--- src/rtl/cherry_spawn_ctrl_if.sv ---
// Occupancy-check handshake between the cherry spawner and the snake-body checker.
// master: spawner (issues candidate + req), slave: checker (returns ack + hit).
interface cherry_spawn_ctrl_if;
  logic       chk_req;
  logic [9:0] chk_x;
  logic [8:0] chk_y;
  logic       chk_ack;
  logic       chk_hit;

  modport master (
    output chk_req,
    output chk_x,
    output chk_y,
    input  chk_ack,
    input  chk_hit
  );

  modport slave (
    input  chk_req,
    input  chk_x,
    input  chk_y,
    output chk_ack,
    output chk_hit
  );
endinterface

--- src/rtl/cherry_spawn_ctrl.sv ---
// Cherry spawn controller: after the snake eats the cherry, steps a candidate position
// (LFSR-seeded reload on wrap), asks the occupancy checker whether it overlaps the snake,
// retries on overlap up to MAX_RETRY checks, then commits the position for rendering.
// Optional macro CHERRY_SCORE_EN adds a saturating 8-bit eat counter on port score.
module cherry_spawn_ctrl #(
  parameter int unsigned X_MIN     = 20,
  parameter int unsigned X_MAX     = 570,
  parameter int unsigned Y_MIN     = 20,
  parameter int unsigned Y_MAX     = 400,
  parameter int unsigned X_STEP    = 48,
  parameter int unsigned Y_STEP    = 31,
  parameter int unsigned INIT_X    = 100,
  parameter int unsigned INIT_Y    = 80,
  parameter int unsigned MAX_RETRY = 15
) (
  input  logic                clk,
  input  logic                reset,
  input  logic                eat_req,
  input  logic [5:0]          rand_q,
  cherry_spawn_ctrl_if.master chk,
  output logic [9:0]          cherry_x,
  output logic [8:0]          cherry_y,
  output logic                cherry_valid,
  output logic                spawn_done,
  output logic                retry_exhausted
`ifdef CHERRY_SCORE_EN
  ,
  output logic [7:0]          score
`endif
);

  typedef enum logic [1:0] {StIdle, StGen, StCheck, StPlace} state_e;

  localparam logic [3:0] LastRetry = 4'(MAX_RETRY - 1);

  state_e     state;
  logic [9:0] cand_x;
  logic [8:0] cand_y;
  logic [3:0] retry_cnt;

  logic [10:0] sx;
  logic [9:0]  sy;
  logic [9:0]  next_x;
  logic [8:0]  next_y;

  // Next candidate: step by a fixed stride, reload from the LFSR sample when out of bounds.
  always_comb begin
    sx     = {1'b0, cand_x} + 11'(X_STEP);
    sy     = {1'b0, cand_y} + 10'(Y_STEP);
    next_x = sx[9:0];
    next_y = sy[8:0];
    if (sx >= 11'(X_MAX) || sx <= 11'(X_MIN)) begin
      next_x = 10'(rand_q) + 10'(X_MIN);
    end
    if (sy >= 10'(Y_MAX) || sy <= 10'(Y_MIN)) begin
      next_y = 9'(rand_q) + 9'(Y_MIN);
    end
  end

  // Spawn sequencer with all outputs registered.
  always_ff @(posedge clk or negedge reset) begin
    if (!reset) begin
      state           <= StIdle;
      cherry_x        <= 10'(INIT_X);
      cherry_y        <= 9'(INIT_Y);
      cherry_valid    <= 1'b1;
      cand_x          <= 10'(INIT_X);
      cand_y          <= 9'(INIT_Y);
      chk.chk_req     <= 1'b0;
      chk.chk_x       <= '0;
      chk.chk_y       <= '0;
      spawn_done      <= 1'b0;
      retry_exhausted <= 1'b0;
      retry_cnt       <= '0;
`ifdef CHERRY_SCORE_EN
      score           <= '0;
`endif
    end else begin
      spawn_done <= 1'b0;
      unique case (state)
        StIdle: begin
          if (eat_req) begin
            cherry_valid <= 1'b0;
            retry_cnt    <= '0;
            state        <= StGen;
`ifdef CHERRY_SCORE_EN
            if (score != 8'hff) score <= score + 8'd1;
`endif
          end
        end
        StGen: begin
          cand_x      <= next_x;
          cand_y      <= next_y;
          chk.chk_x   <= next_x;
          chk.chk_y   <= next_y;
          chk.chk_req <= 1'b1;
          state       <= StCheck;
        end
        StCheck: begin
          // No timeout: the checker is trusted to answer eventually.
          if (chk.chk_ack) begin
            chk.chk_req <= 1'b0;
            if (!chk.chk_hit) begin
              state <= StPlace;
            end else if (retry_cnt == LastRetry) begin
              // Out of retries: place on the overlapping candidate and flag it.
              retry_exhausted <= 1'b1;
              state           <= StPlace;
            end else begin
              retry_cnt <= retry_cnt + 4'd1;
              state     <= StGen;
            end
          end
        end
        StPlace: begin
          cherry_x     <= cand_x;
          cherry_y     <= cand_y;
          cherry_valid <= 1'b1;
          spawn_done   <= 1'b1;
          state        <= StIdle;
        end
      endcase
    end
  end

endmodule

--- src/flat_wrapper.sv ---
// flat-port wrapper written by rule: the top's interface ports become plain ports
module cherry_spawn_ctrl_flat 
#(
  parameter int unsigned X_MIN     = 20,
  parameter int unsigned X_MAX     = 570,
  parameter int unsigned Y_MIN     = 20,
  parameter int unsigned Y_MAX     = 400,
  parameter int unsigned X_STEP    = 48,
  parameter int unsigned Y_STEP    = 31,
  parameter int unsigned INIT_X    = 100,
  parameter int unsigned INIT_Y    = 80,
  parameter int unsigned MAX_RETRY = 15
)
  (clk, reset, eat_req, rand_q, cherry_x, cherry_y, cherry_valid, spawn_done, retry_exhausted, chk_chk_req, chk_chk_x, chk_chk_y, chk_chk_ack, chk_chk_hit);
  cherry_spawn_ctrl_if chk_i ();
  input  logic clk;
  input  logic reset;
  input  logic eat_req;
  input  logic [5:0] rand_q;
  output logic [9:0] cherry_x;
  output logic [8:0] cherry_y;
  output logic cherry_valid;
  output logic spawn_done;
  output logic retry_exhausted;
  output wire logic [$bits(chk_i.chk_req)-1:0] chk_chk_req;
  output wire logic [$bits(chk_i.chk_x)-1:0] chk_chk_x;
  output wire logic [$bits(chk_i.chk_y)-1:0] chk_chk_y;
  input wire logic [$bits(chk_i.chk_ack)-1:0] chk_chk_ack;
  input wire logic [$bits(chk_i.chk_hit)-1:0] chk_chk_hit;
  assign chk_chk_req = chk_i.chk_req;
  assign chk_chk_x = chk_i.chk_x;
  assign chk_chk_y = chk_i.chk_y;
  assign chk_i.chk_ack = chk_chk_ack;
  assign chk_i.chk_hit = chk_chk_hit;
  cherry_spawn_ctrl #(.X_MIN(X_MIN), .X_MAX(X_MAX), .Y_MIN(Y_MIN), .Y_MAX(Y_MAX), .X_STEP(X_STEP), .Y_STEP(Y_STEP), .INIT_X(INIT_X), .INIT_Y(INIT_Y), .MAX_RETRY(MAX_RETRY)) u_core (.clk(clk), .reset(reset), .eat_req(eat_req), .rand_q(rand_q), .chk(chk_i), .cherry_x(cherry_x), .cherry_y(cherry_y), .cherry_valid(cherry_valid), .spawn_done(spawn_done), .retry_exhausted(retry_exhausted));
endmodule
--- config.mk ---
export PLATFORM = asap7
export DESIGN_NAME = cherry_spawn_ctrl_flat
export DESIGN_NICKNAME = d
export VERILOG_FILES = /design/src/rtl/cherry_spawn_ctrl_if.sv /design/src/rtl/cherry_spawn_ctrl.sv /design/src/flat_wrapper.sv
export SDC_FILE = /design/constraint.sdc
export NUM_CORES = 1
export LEC_CHECK = 0
export BUFFER_PORTS_ARGS = -buffer_cell BUFx2_ASAP7_75t_R
export CAP_MARGIN = 0
export CORE_UTILIZATION = 52
export CORNER = WC
export DETAILED_ROUTE_END_ITERATION = 6
export HOLD_SLACK_MARGIN = 5.0
export PLACE_DENSITY = 0.83
export SLEW_MARGIN = 10
export SYNTH_ARGS = -nofsm -noshare
export SYNTH_HDL_FRONTEND = slang
export SYNTH_SLANG_ARGS = --single-unit
export TNS_END_PERCENT = 5
--- constraint.sdc ---
# times in ps, capacitances in fF
create_clock -name clk -period 370 [get_ports clk]
set_input_delay 74 -clock clk [delete_from_list [all_inputs] [get_ports clk]]
set_output_delay 74 -clock clk [all_outputs]
set_load 2 [all_outputs]
# Word level (Yosys, flattened, before mapping)
# Cells that the tools add are included.
[totals]
ff_bits = 67
input_bits = 11
elab_cells = 57
[classes]
n_addsub = 5
magnitude_cmp = 4
n_eq_ne = 8
mux = 17
reduce_logical = 11
[ops]
columns = ["cell", "count"]
rows = [
  ["$mux W4", 4],
  ["$add A6 B5 Y7 const B", 2],
  ["$add A10 B6 Y11 const B", 1],
  ["$ge A11 B10 Y1 const B", 1],
  ["$le A11 B5 Y1 const B", 1],
  ["$add A9 B5 Y10 const B", 1],
  ["$ge A10 B9 Y1 const B", 1],
  ["$le A10 B5 Y1 const B", 1],
  ["$mux W10", 1],
  ["$mux W9", 1],
  ["$mux W2", 4],
  ["$ne A2 B2 Y1 const B", 4],
  ["$pmux W2 S4", 1],
  ["$pmux W4 S2", 1],
  ["$reduce_and A2 Y1", 3],
  ["$reduce_bool A2 Y1", 3],
  ["$reduce_and A5 Y1", 1],
  ["$add A4 B1 Y4 const B", 1],
  ["$eq A2 B2 Y1 const B", 2],
  ["$eq A4 B4 Y1 const B", 1],
  ["$pmux W1 S2", 2],
  ["$reduce_and A4 Y1", 1],
  ["$mux W1", 3],
  ["$eq A2 B1 Y1 const B", 1],
  ["2 further kinds", 3],
]

# Logic depth before layout (Yosys ltp)
# Gate-level depths: netlist (run 1).
[logic_depth]
ltp_word = 5
mapped_depth = 6

# Worst setup path after synthesis (run 1)
# Ideal clock, no wire load.
[synth_path]
kind = "reg2reg"
from = "register u_core.state[0]"
to = "register u_core.cand_y[0]"
setup_ps = 10.6
t_arrival_ps = 378.7
t_required_ps = 359.4
path_slack_ps = -19.3
path_stages_with_launch = 7
synth_period_minus_slack_ps = 389.3
path_cell_list = "DFFASRHQNx1 -> INVx1 -> NAND2x1 -> BUFx2 -> OR4x1 -> OA211x2 -> BUFx6f"
[synth_between]
elab_chain_len = 1
[synth_lines]
columns = ["element", "line_no", "source"]
rows = [
  ["from (decl)", "cherry_spawn_ctrl.sv:36", "state_e state;"],
  ["from (signal assigned)", "cherry_spawn_ctrl.sv:63", "state <= StIdle;"],
  ["from (signal assigned)", "cherry_spawn_ctrl.sv:85", "state <= StGen;"],
  ["from (signal assigned)", "cherry_spawn_ctrl.sv:97", "state <= StCheck;"],
  ["$eq A2 B1 Y1", "cherry_spawn_ctrl.sv:80", "unique case (state)"],
  ["to (signal assigned)", "cherry_spawn_ctrl.sv:68", "cand_y <= 9'(INIT_Y);"],
  ["to (signal assigned)", "cherry_spawn_ctrl.sv:93", "cand_y <= next_y;"],
  ["to (decl)", "cherry_spawn_ctrl.sv:38", "logic [8:0] cand_y;"],
]
# No other way between the ends.
# A chain may end at the register's enable or synchronous reset.

# Worst setup path after layout (run 1)
[layout_path]
from = "register u_core.cand_y[2]"
to = "register u_core.cand_y[5]"
[layout_between]
elab_chain_len = 4
word_cells_on_any_way = 5
cone_classes = "1 x add/sub; 2 x order compare; 1 x mux; 1 x reduce/logical"
[layout_lines]
columns = ["element", "line_no", "source"]
rows = [
  ["$add A9 B5 Y10 *", "cherry_spawn_ctrl.sv:49", "sy = {1'b0, cand_y} + 10'(Y_STEP);"],
  ["$ge A10 B9 Y1 / $le A10 B5 Y1 (equally long branches)", "cherry_spawn_ctrl.sv:55", "if (sy >= 10'(Y_MAX) || sy <= 10'(Y_MIN)) begin"],
  ["$logic_or A1 B1 Y1", "cherry_spawn_ctrl.sv:55", ""],
  ["$mux W9 *", "cherry_spawn_ctrl.sv:55", ""],
]
# Mark *: on every way between the ends. The rest lies on a longest branch, timed or not.

==> impl_metrics.csv, run 1 <==
group,metric,value,unit
pwr,ir_drop,0.00487,V
outcome,violations,"setup timing",
placement,postPlaceCellArea,52.9,sq um
die,die_h,11.3,microns
critical_path,critPathMaxStageDelay,127,ps
sta,final-setup-viol-count,11,
critical_path,critPathTopFamily,"flip-flops",
critical_path,crit_buf_inv,1,
clock_network,cts_tree,"built",
routing,first_pass_iters,3,
critical_path,cp_slowest_cell,"DFFASRHQNx1",
flow_run,cap_violations,0,
sta,slew_headroom,0.427,
synthesis,ys_seq_area_frac,0.447,
grt,grt_pass1_wl,1410,microns
grt,grt_usage,0.0858,
critical_path,cp-start-kind,"register",
synthesis,synthCells,329,
die,rows,34,
final_layout,final-seq-area,20.1,sq um
critical_path,cp_data_required_time,455,ps
sta,min_period_over_period,1.04,
final_layout,layout-drive-gt1-share,0.413,
placement,place_congestion,0.588,
sta,period_needed,386,ps
final_layout,diodes,0,
placement,numPortBuffers,52,
pwr,p_per_area,15300,nW/um^2
routing,viasPerCell,6.42,
die,initial_core_util,0.530,
placement,dp_hpwl,669,microns
critical_path,path_class,"reg2reg",
sta,setup_slack,-16.2,ps
final_layout,multi_input_comb_area,19.0,sq um
critical_path,cp_max_fo,6,
die,coreArea,84.8,sq um
critical_path,cp_cell_sequence,"BUFx3 > AND5x2 > OR4x2 > AO22x1 > OA211x2",
placement,pre_cts_ws,6.62,ps
die,io-pin-count,53,
synthesis,syn_area_per_cell,0.137,sq um
placement,dp_cells,501,
final_layout,syn_to_final_growth,24.6,%
sta,fin_skew,10.6,ps
clock_network,htreeDepth,2,
routing,vias,3347,
routing,ant_nets,0,
sta,fmaxAchievable,2590,MHz
synthesis,ys_ff_latch,53,
synthesis,synth_cell_types,36,
clock_network,clockBufferDepth,2,
clock_network,cts_buffers,5,
final_layout,finalInstanceArea,56.0,sq um
synthesis,syn_area,45.0,sq um
grt,grt_max_degree,37,
final_layout,fin_cells,521,
sta,worst_hold_slack,20.5,ps
final_layout,nets,463,
grt,grt_pass1_vias,3104,
clock_network,worstSkewPairLatency,88,ps
die,dieWidth,11.3,microns
clock_network,clock-sinks,53,
sta,worst_pin_slew,183,ps
sta,drv_slew,0,
die,die-area,128,sq um
clock_network,clkTransAtPathRegs,75,ps
hold_path,hp-class,"in2async",
sta,rsz0062_at_grt,"true",
synthesis,ys_dominant_reg_cell,"DFFASRHQNx1",
routing,drc_errors,0,
critical_path,cp.arrival,471,ps
routing,drt_iter0_drc,99,
final_layout,nFillCells,473,
grt,overflow,0,
pwr,leakagePower,544,nW
routing,wl,885,microns
outcome,status,"finished with violations",
synthesis,ys_warn_count,1,
critical_path,worst_setup_path_end_kind,"register",
synthesis,async_flop_share,1.00,
routing,wl_per_cell,1.70,microns
clock_network,clockRootBuffer,"BUFx2",
final_layout,utilization,0.661,
sta,hold_viol,0,
## layout by cell type, fill, tap and decap left out, drive strengths merged, types with 7 or more instances in the layout
cell type  instances
AND3              12
OA211              9
INV               60
NAND2             27
AO21              19
OR3               13
AND2               7
OR4                7
DFFASRHQN         53
OA21              30
BUF              111
TIEHI             53
## power by group
part | internal (mW) | total, mW | switching (mW)
logic | 0.266 | 0.531 | 0.264
clock network | 0.0301 | 0.0722 | 0.0421
registers | 0.222 | 0.256 | 0.0343
total | 0.518 | 0.859 | 0.341
## cell families after synthesis
family,after synthesis,synth area share
buffers and inverters,99,0.134
AOI/OAI and AO/OA,89,0.230
and+or+nand+nor,81,0.167
DFF,53,0.447
xor gates and xnor gates,6,0.0214
other,1,0.000973
## state kept, by name, summed over array words and instances (netlist names), 2 cells and up
name / flops
u_core.cand_x: 10
u_core.cand_y: 9
u_core.cherry_x: 10
u_core.cherry_y: 9
u_core.chk.chk_x: 3
u_core.chk.chk_y: 2
u_core.retry_cnt: 4
u_core.state: 2
## routing by layer
metal / global-route usage / vias to the layer above / wire length [microns]
M7: 0 / - / 0
M6: 0 / 0 / 0
M5: 0.0218 / 0 / 30
M4: 0.0239 / 35 / 116
M3: 0.175 / 254 / 439
M2: 0.200 / 1793 / 298
M1: - / 1265 / -
## synth_stat cells (6+ instances only)
| library cell | instances | area share |
|---|---|---|
| OR3x1 | 13 | 0.025 |
| AO21x1 | 19 | 0.037 |
| OA21x2 | 30 | 0.068 |
| AND2x2 | 7 | 0.014 |
| OR4x1 | 6 | 0.014 |
| INVx1 | 58 | 0.056 |
| NAND2x1 | 27 | 0.053 |
| BUFx6f | 6 | 0.019 |
| BUFx2 | 30 | 0.049 |
| AND3x1 | 12 | 0.023 |
| DFFASRHQNx1 | 53 | 0.45 |
| OA211x2 | 9 | 0.023 |
## layout make-up
type	count	share of cell area
inverters	59	0.0521
multi-input cells	176	0.340
clock inverters	1	0.00156
clock buffers	7	0.0138
tie cells	53	0.0414
well taps	68	0.0354
flip-flops and latches	53	0.359
repair buffers	104	0.157
## stage by stage
step	total power [mW]	setup TNS, ps
2_1_floorplan	0.660	-50.2
3_3_place_gp	0.733	0
3_5_place_dp	0.740	0
4_1_cts	0.833	-89.2
5_1_grt	0.889	-146
6_report	0.859	-50.5
## worst paths after layout
| kind | from | to | slack, ps | cells past startpoint |
|---|---|---|---|---|
| min in group clk | chk_chk_ack | u_core.chk.chk_req$_DFFE_PN0P_ | 24 | 3 |
| min | reset | u_core.chk.chk_y[6]$_DFFE_PN0P_ | 20 | 2 |
| min reg2reg | u_core.retry_exhausted$_DFFE_PN0P_ | u_core.retry_exhausted$_DFFE_PN0P_ | 81 | 1 |
| max | u_core.cand_y[2]$_DFFE_PN0P_ | u_core.cand_y[5]$_DFFE_PN0P_ | -16 | 5 |
| max in group asynchronous | reset | u_core.retry_cnt[1]$_DFFE_PN0P_ | 208 | 3 |
| max reg2reg | u_core.cand_y[2]$_DFFE_PN0P_ | u_core.cand_y[5]$_DFFE_PN0P_ | -16 | 5 |
## repair_timing
item / in CTS / in global routing
hold buffers: 1 / 0
endpoints found under the hold margin: 6 / 0
gates resized for setup: 38 / 24
pin swaps: 0 / 10
endpoints found under the setup margin: 12 / 27
setup buffers: 1 / 10
No activity file was read; power rests on OpenSTA's default activity.
==> run 2, diff against run 1 <==
- BUFFER_PORTS_ARGS: -buffer_cell BUFx2_ASAP7_75t_R -> unset
- CORE_UTILIZATION: 52 -> 57
- DONT_BUFFER_PORTS: unset -> 1
==> run 2 against run 1 <==
Against the previous run:
- the flow still finishes with violations (setup timing)
- non-clock buffer count fell by 45
- wire length fell by 2.7%
- utilization rose by 1.7 points
- flip-flop and latch count did not move
- combinational power fell by 13%
- count of clock-buffer cells in the layout fell by 1
- critical endpoint is now u_core.cand_y[6]$_DFFE_PN1P_
- sequential share of layout area rose by 3.1 points
- cell count fell by 9.6%
- worst setup slack improved by 12 ps
- largest power group unchanged
- critical path type unchanged
==> impl_metrics.csv, run 2 (synthesized netlist as in run 1, its figures left out) <==
group,metric,value,unit
critical_path,cp-startpoint,"u_core.cand_y[1]$_DFFE_PN0P_",
final_layout,layout-drive-gt1-share,0.339,
final_layout,utilization,0.678,
clock_network,clockRootBuffer,"BUFx2",
final_layout,fin_cells,471,
critical_path,cp_slowest_cell,"DFFASRHQNx1",
clock_network,clock-sinks,53,
pwr,p_per_area,15000,nW/um^2
routing,vias,3122,
sta,period_needed,375,ps
clock_network,clkTransAtPathRegs,70,ps
clock_network,clockBufferDepth,2,
placement,numPortBuffers,0,
critical_path,cp.arrival,437,ps
final_layout,syn_to_final_growth,14.6,%
routing,drc_errors,0,
sta,fmaxAchievable,2670,MHz
critical_path,cp-start-kind,"register",
critical_path,crit_buf_inv,2,
critical_path,rrSetupSlack,-5,ps
flow_run,cap_violations,0,
sta,final-setup-viol-count,5,
die,rows,32,
grt,grt_pass1_wl,1400,microns
pwr,totalPowerFinal,0.774,mW
sta,rsz0062_at_grt,"true",
critical_path,path_class,"reg2reg",
clock_network,htreeDepth,2,
sta,setup_slack,-4.65,ps
pwr,ir_drop,0.00381,V
placement,place_congestion,0.576,
clock_network,worstSkewPairLatency,87,ps
placement,pre_cts_ws,-0.808,ps
die,coreArea,76.0,sq um
final_layout,top_regs,"u_core.cand_x x10, u_core.cherry_x x10",
pwr,leakagePower,464,nW
die,dieWidth,10.9,microns
critical_path,critPathMaxStageDelay,107,ps
clock_network,cts_tree,"built",
sta,worst_pin_slew,133,ps
routing,viasPerCell,6.63,
sta,fin_setup_tns,-15.3,ps
sta,fin_skew,8.75,ps
die,initial_core_util,0.591,
critical_path,r2r_cells,6,
final_layout,layout_common_cells,"DFFASRHQNx1 (53), TIEHIx1 (53), INVx1 (50)",
critical_path,crit_top_cell,"BUFx3",
final_layout,nets,418,
grt,grt_pass1_vias,2911,
grt,overflow,0,
critical_path,cp_cell_sequence,"BUFx3 > AND4x2 > OAI21x1 > BUFx3 > AOI22x1 > OR3x1",
routing,wl_per_cell,1.83,microns
sta,drv_slew,0,
final_layout,diodes,0,
critical_path,r2r_end,"u_core.cand_y[6]$_DFFE_PN1P_",
critical_path,critPathTopFamily,"flip-flops",
critical_path,cp_max_fo,9,
routing,wl,861,microns
routing,first_pass_iters,4,
critical_path,cp-endpoint,"u_core.cand_y[6]$_DFFE_PN1P_",
sta,min_period_over_period,1.01,
critical_path,r2r-start,"u_core.cand_y[1]$_DFFE_PN0P_",
clock_network,cts_buffers,5,
grt,grt_max_degree,54,
placement,dp_hpwl,640,microns
sta,slew_headroom,0.584,
outcome,status,"finished with violations",
die,io-pin-count,53,
critical_path,worst_setup_path_end_kind,"register",
sta,hold_viol,0,
die,die_h,10.9,microns
hold_path,hp-class,"in2async",
grt,grt_usage,0.0903,
critical_path,path_depth,6,
placement,dp_cells,449,
routing,ant_nets,0,
critical_path,cp_data_required_time,432,ps
routing,drt_iter0_drc,142,
outcome,violations,"setup timing",
die,die-area,118,sq um
run 2: cell count changes in the layout (fill, tap and decap cells not counted), sizes merged:
cell / delta
BUF: -46
run 2: worst register-to-register path, stage by stage, from the launching register on:
cell and delay [ps]:
DFFASRHQNx1 107, BUFx3 39, AND4x2 69, OAI21x1 45, BUFx3 43, AOI22x1 18
OR3x1 28
run 2: layout make-up:
| cell class | instances | area (sq um) |
|---|---|---|
| Fill cell | 390 | 24.5 |
| Sequential cell | 53 | 20.1 |
| Multi-Input combinational cell | 176 | 19.0 |
| Timing Repair Buffer | 59 | 4.87 |
| Inverter | 59 | 2.74 |
| Tie cell | 53 | 2.32 |
| Tap cell | 64 | 1.87 |
| Clock buffer | 6 | 0.539 |
| Clock inverter | 1 | 0.0875 |
run 2: repair_timing:
| action | 4_1_cts | 5_1_grt |
|---|---|---|
| pin swaps | 1 | 7 |
| endpoints found under the hold margin | 58 | 0 |
| hold buffers | 7 | 0 |
| endpoints found under the setup margin | 13 | 22 |
| setup buffers | 4 | 4 |
run 2: metal layers:
layer / part of all wire / vias to the layer above / wire length (microns) / global-route usage
M7: 0 / - / 0 / 0
M6: 0 / 0 / 0 / 0
M5: 0.029 / 0 / 25 / 0.0208
M4: 0.12 / 41 / 101 / 0.0378
M3: 0.51 / 205 / 437 / 0.184
M2: 0.34 / 1702 / 297 / 0.198
M1: - / 1174 / - / -
run 2: how the worst min path moves through the flow:
stage	slack (ps)	from	cells past startpoint	to
final	6	reset	2	u_core.chk.chk_req$_DFFE_PN0P_
after floorplan	31	reset	0	u_core.cand_x[2]$_DFFE_PN1P_
after detailed placement	42	reset	0	u_core.cherry_valid$_DFFE_PN1P_
after CTS	13	reset	2	u_core.retry_cnt[1]$_DFFE_PN0P_
after global routing	11	reset	2	u_core.chk.chk_x[6]$_DFFE_PN0P_
after global placement	39	reset	0	u_core.cand_y[6]$_DFFE_PN1P_
run 2: where the power goes:
| part | internal [mW] | switching [mW] | total [mW] |
|---|---|---|---|
| logic | 0.212 | 0.248 | 0.461 |
| registers | 0.222 | 0.0318 | 0.254 |
| clock network | 0.0193 | 0.0402 | 0.0595 |
run 2: stage by stage:
| stage | cell area [sq um] | hold WS [ps] |
|---|---|---|
| floorplan | 47.4 | 31.2 |
| global placement | 49.2 | 38.9 |
| detailed placement | 49.2 | 41.5 |
| CTS | 51.0 | 12.8 |
| global route | 51.5 | 10.6 |
| finish | 51.5 | 5.86 |
==> run 3, diff against run 2 <==
- BUFFER_PORTS_ARGS: unset -> -buffer_cell BUFx2_ASAP7_75t_R
- CORE_UTILIZATION: 57 -> 52
- CTS_CLUSTER_SIZE: unset -> 30
- DONT_BUFFER_PORTS: 1 -> unset
- RECOVER_POWER: unset -> 25
==> run 3 against run 2 <==
Against the previous run:
- the run still ends with setup timing unresolved
- register-to-register slack lost 12 ps
- worst setup slack got worse by 12 ps
- total power is 11% higher
- utilization is 1.7 points lower
- design area grew 8.7%
- cell count is 11% higher
- wire length increased by 2.8%
- non-clock buffer count up 45
- highest routed layer unchanged
==> impl_metrics.csv, run 3 (synthesized netlist as in run 1, its figures left out) <==
group,metric,value,unit
outcome,status,"finished with violations",
outcome,violations,"setup timing",
critical_path,cp_max_fo,6,
clock_network,clkTransAtPathRegs,75,ps
sta,drv_slew,0,
die,die-area,128,sq um
routing,wl,885,microns
hold_path,min_path_cells,3,
flow_run,cap_violations,0,
grt,grt_max_degree,37,
final_layout,diodes,0,
pwr,totalPowerFinal,0.859,mW
sta,worst_hold_slack,23.6,ps
sta,fmaxAchievable,2590,MHz
die,coreArea,84.8,sq um
critical_path,cp_cell_sequence,"BUFx3 > AND5x2 > OR4x2 > AO22x1 > OA211x2",
sta,min_period_over_period,1.04,
critical_path,cp-start-kind,"register",
sta,setup_slack,-16.2,ps
die,io-pin-count,53,
critical_path,cp_data_required_time,455,ps
sta,rsz0062_at_grt,"true",
routing,vias,3350,
final_layout,layout_common_cells,"BUFx2 (77), DFFASRHQNx1 (53), TIEHIx1 (53)",
die,initial_core_util,0.530,
pwr,p_per_area,15300,nW/um^2
placement,postPlaceCellArea,52.9,sq um
clock_network,cts_tree,"built",
sta,hold_viol,0,
grt,grt_pass1_wl,1410,microns
sta,final-setup-viol-count,11,
final_layout,top_regs,"u_core.cand_x x10, u_core.cherry_x x10",
sta,fin_skew,10.6,ps
grt,overflow,0,
critical_path,cp_slowest_cell,"DFFASRHQNx1",
critical_path,r2r_cells,5,
die,rows,34,
sta,worst_pin_slew,266,ps
placement,dp_cells,501,
final_layout,fin_cells,521,
clock_network,clockBufferDepth,2,
sta,slew_headroom,0.168,
placement,dp_hpwl,669,microns
hold_path,hp-class,"in2reg",
sta,period_needed,386,ps
grt,grt_pass1_vias,3104,
clock_network,worstSkewPairLatency,88,ps
placement,place_congestion,0.588,
critical_path,path_class,"reg2reg",
final_layout,utilization,0.661,
pwr,leakagePower,543,nW
clock_network,clock-sinks,53,
final_layout,nFillCells,472,
routing,viasPerCell,6.43,
critical_path,cp-endpoint,"u_core.cand_y[5]$_DFFE_PN0P_",
critical_path,worst_setup_path_end_kind,"register",
critical_path,r2r_end,"u_core.cand_y[5]$_DFFE_PN0P_",
placement,numPortBuffers,52,
die,die_h,11.3,microns
placement,pre_cts_ws,6.62,ps
routing,drc_errors,0,
final_layout,finalInstanceArea,56.0,sq um
final_layout,nets,463,
routing,drt_iter0_drc,99,
routing,wl_per_cell,1.70,microns
clock_network,cts_buffers,5,
sta,fin_setup_tns,-50.9,ps
final_layout,syn_to_final_growth,24.5,%
final_layout,layout-drive-gt1-share,0.413,
clock_network,htreeDepth,2,
die,dieWidth,11.3,microns
grt,grt_usage,0.0858,
clock_network,clockRootBuffer,"BUFx2",
critical_path,cp-startpoint,"u_core.cand_y[2]$_DFFE_PN0P_",
critical_path,rrSetupSlack,-16,ps
critical_path,critPathMaxStageDelay,127,ps
pwr,ir_drop,0.00487,V
final_layout,final_common_cell,"BUFx2",
critical_path,cp.arrival,471,ps
routing,ant_nets,0,
critical_path,r2r-start,"u_core.cand_y[2]$_DFFE_PN0P_",
routing,first_pass_iters,3,
[run 3: changes by cell type in the layout (fill, tap and decap cells not counted), moves of 3 or more]
cell    change
BUFx6f      +9
INVx1       -3
BUFx2      +30
BUFx3       +7
[run 3: layout make-up]
type	count	area [sq um]	area share
Tie cell	53	2.32	0.0414
Sequential cell	53	20.1	0.359
Inverter	59	2.92	0.0521
Clock buffer	7	0.773	0.0138
Timing Repair Buffer	104	8.81	0.157
Tap cell	68	1.98	0.0354
Multi-Input combinational cell	176	19.0	0.340
Clock inverter	1	0.0875	0.00156
[run 3: how the worst min path moves through the flow]
stage,startpoint,end
6_report,chk_chk_ack,u_core.chk.chk_req$_DFFE_PN0P_
5_1_grt,chk_chk_ack,u_core.chk.chk_req$_DFFE_PN0P_
4_1_cts,chk_chk_ack,u_core.chk.chk_req$_DFFE_PN0P_
3_5_place_dp,u_core.retry_exhausted$_DFFE_PN0P_,u_core.retry_exhausted$_DFFE_PN0P_
3_3_place_gp,u_core.retry_exhausted$_DFFE_PN0P_,u_core.retry_exhausted$_DFFE_PN0P_
2_1_floorplan,reset,u_core.cand_x[2]$_DFFE_PN1P_
[run 3: critical path: cells and delay by family (launching register included)]
kind | cells | cell delay, ps
compound gates | 2 | 95
buf+inv | 1 | 42
flops | 1 | 127
simple gates | 2 | 119
[run 3: per-layer routing]
layer,vias up,routed length (microns),part of all wire,global-route usage
M7,-,0,0,0
M6,0,0,0,0
M5,0,30,0.034,0.0218
M4,35,116,0.13,0.0239
M3,254,439,0.50,0.175
M2,1796,299,0.34,0.200
M1,1265,-,-,-
[run 3: timing repair]
action                                 in CTS  in global routing
hold buffers                                1                  0
setup buffers                               1                 10
endpoints found under the hold margin       6                  0
setup endpoints to repair                  12                 27
resized for setup                          38                 24
pin swaps                                   0                 10
[run 3: power by group]
group | total (mW) | internal, mW | switching (mW)
Sequential | 0.256 | 0.222 | 0.0343
Clock | 0.0722 | 0.0301 | 0.0421
Combinational | 0.531 | 0.266 | 0.264
Total | 0.859 | 0.518 | 0.341
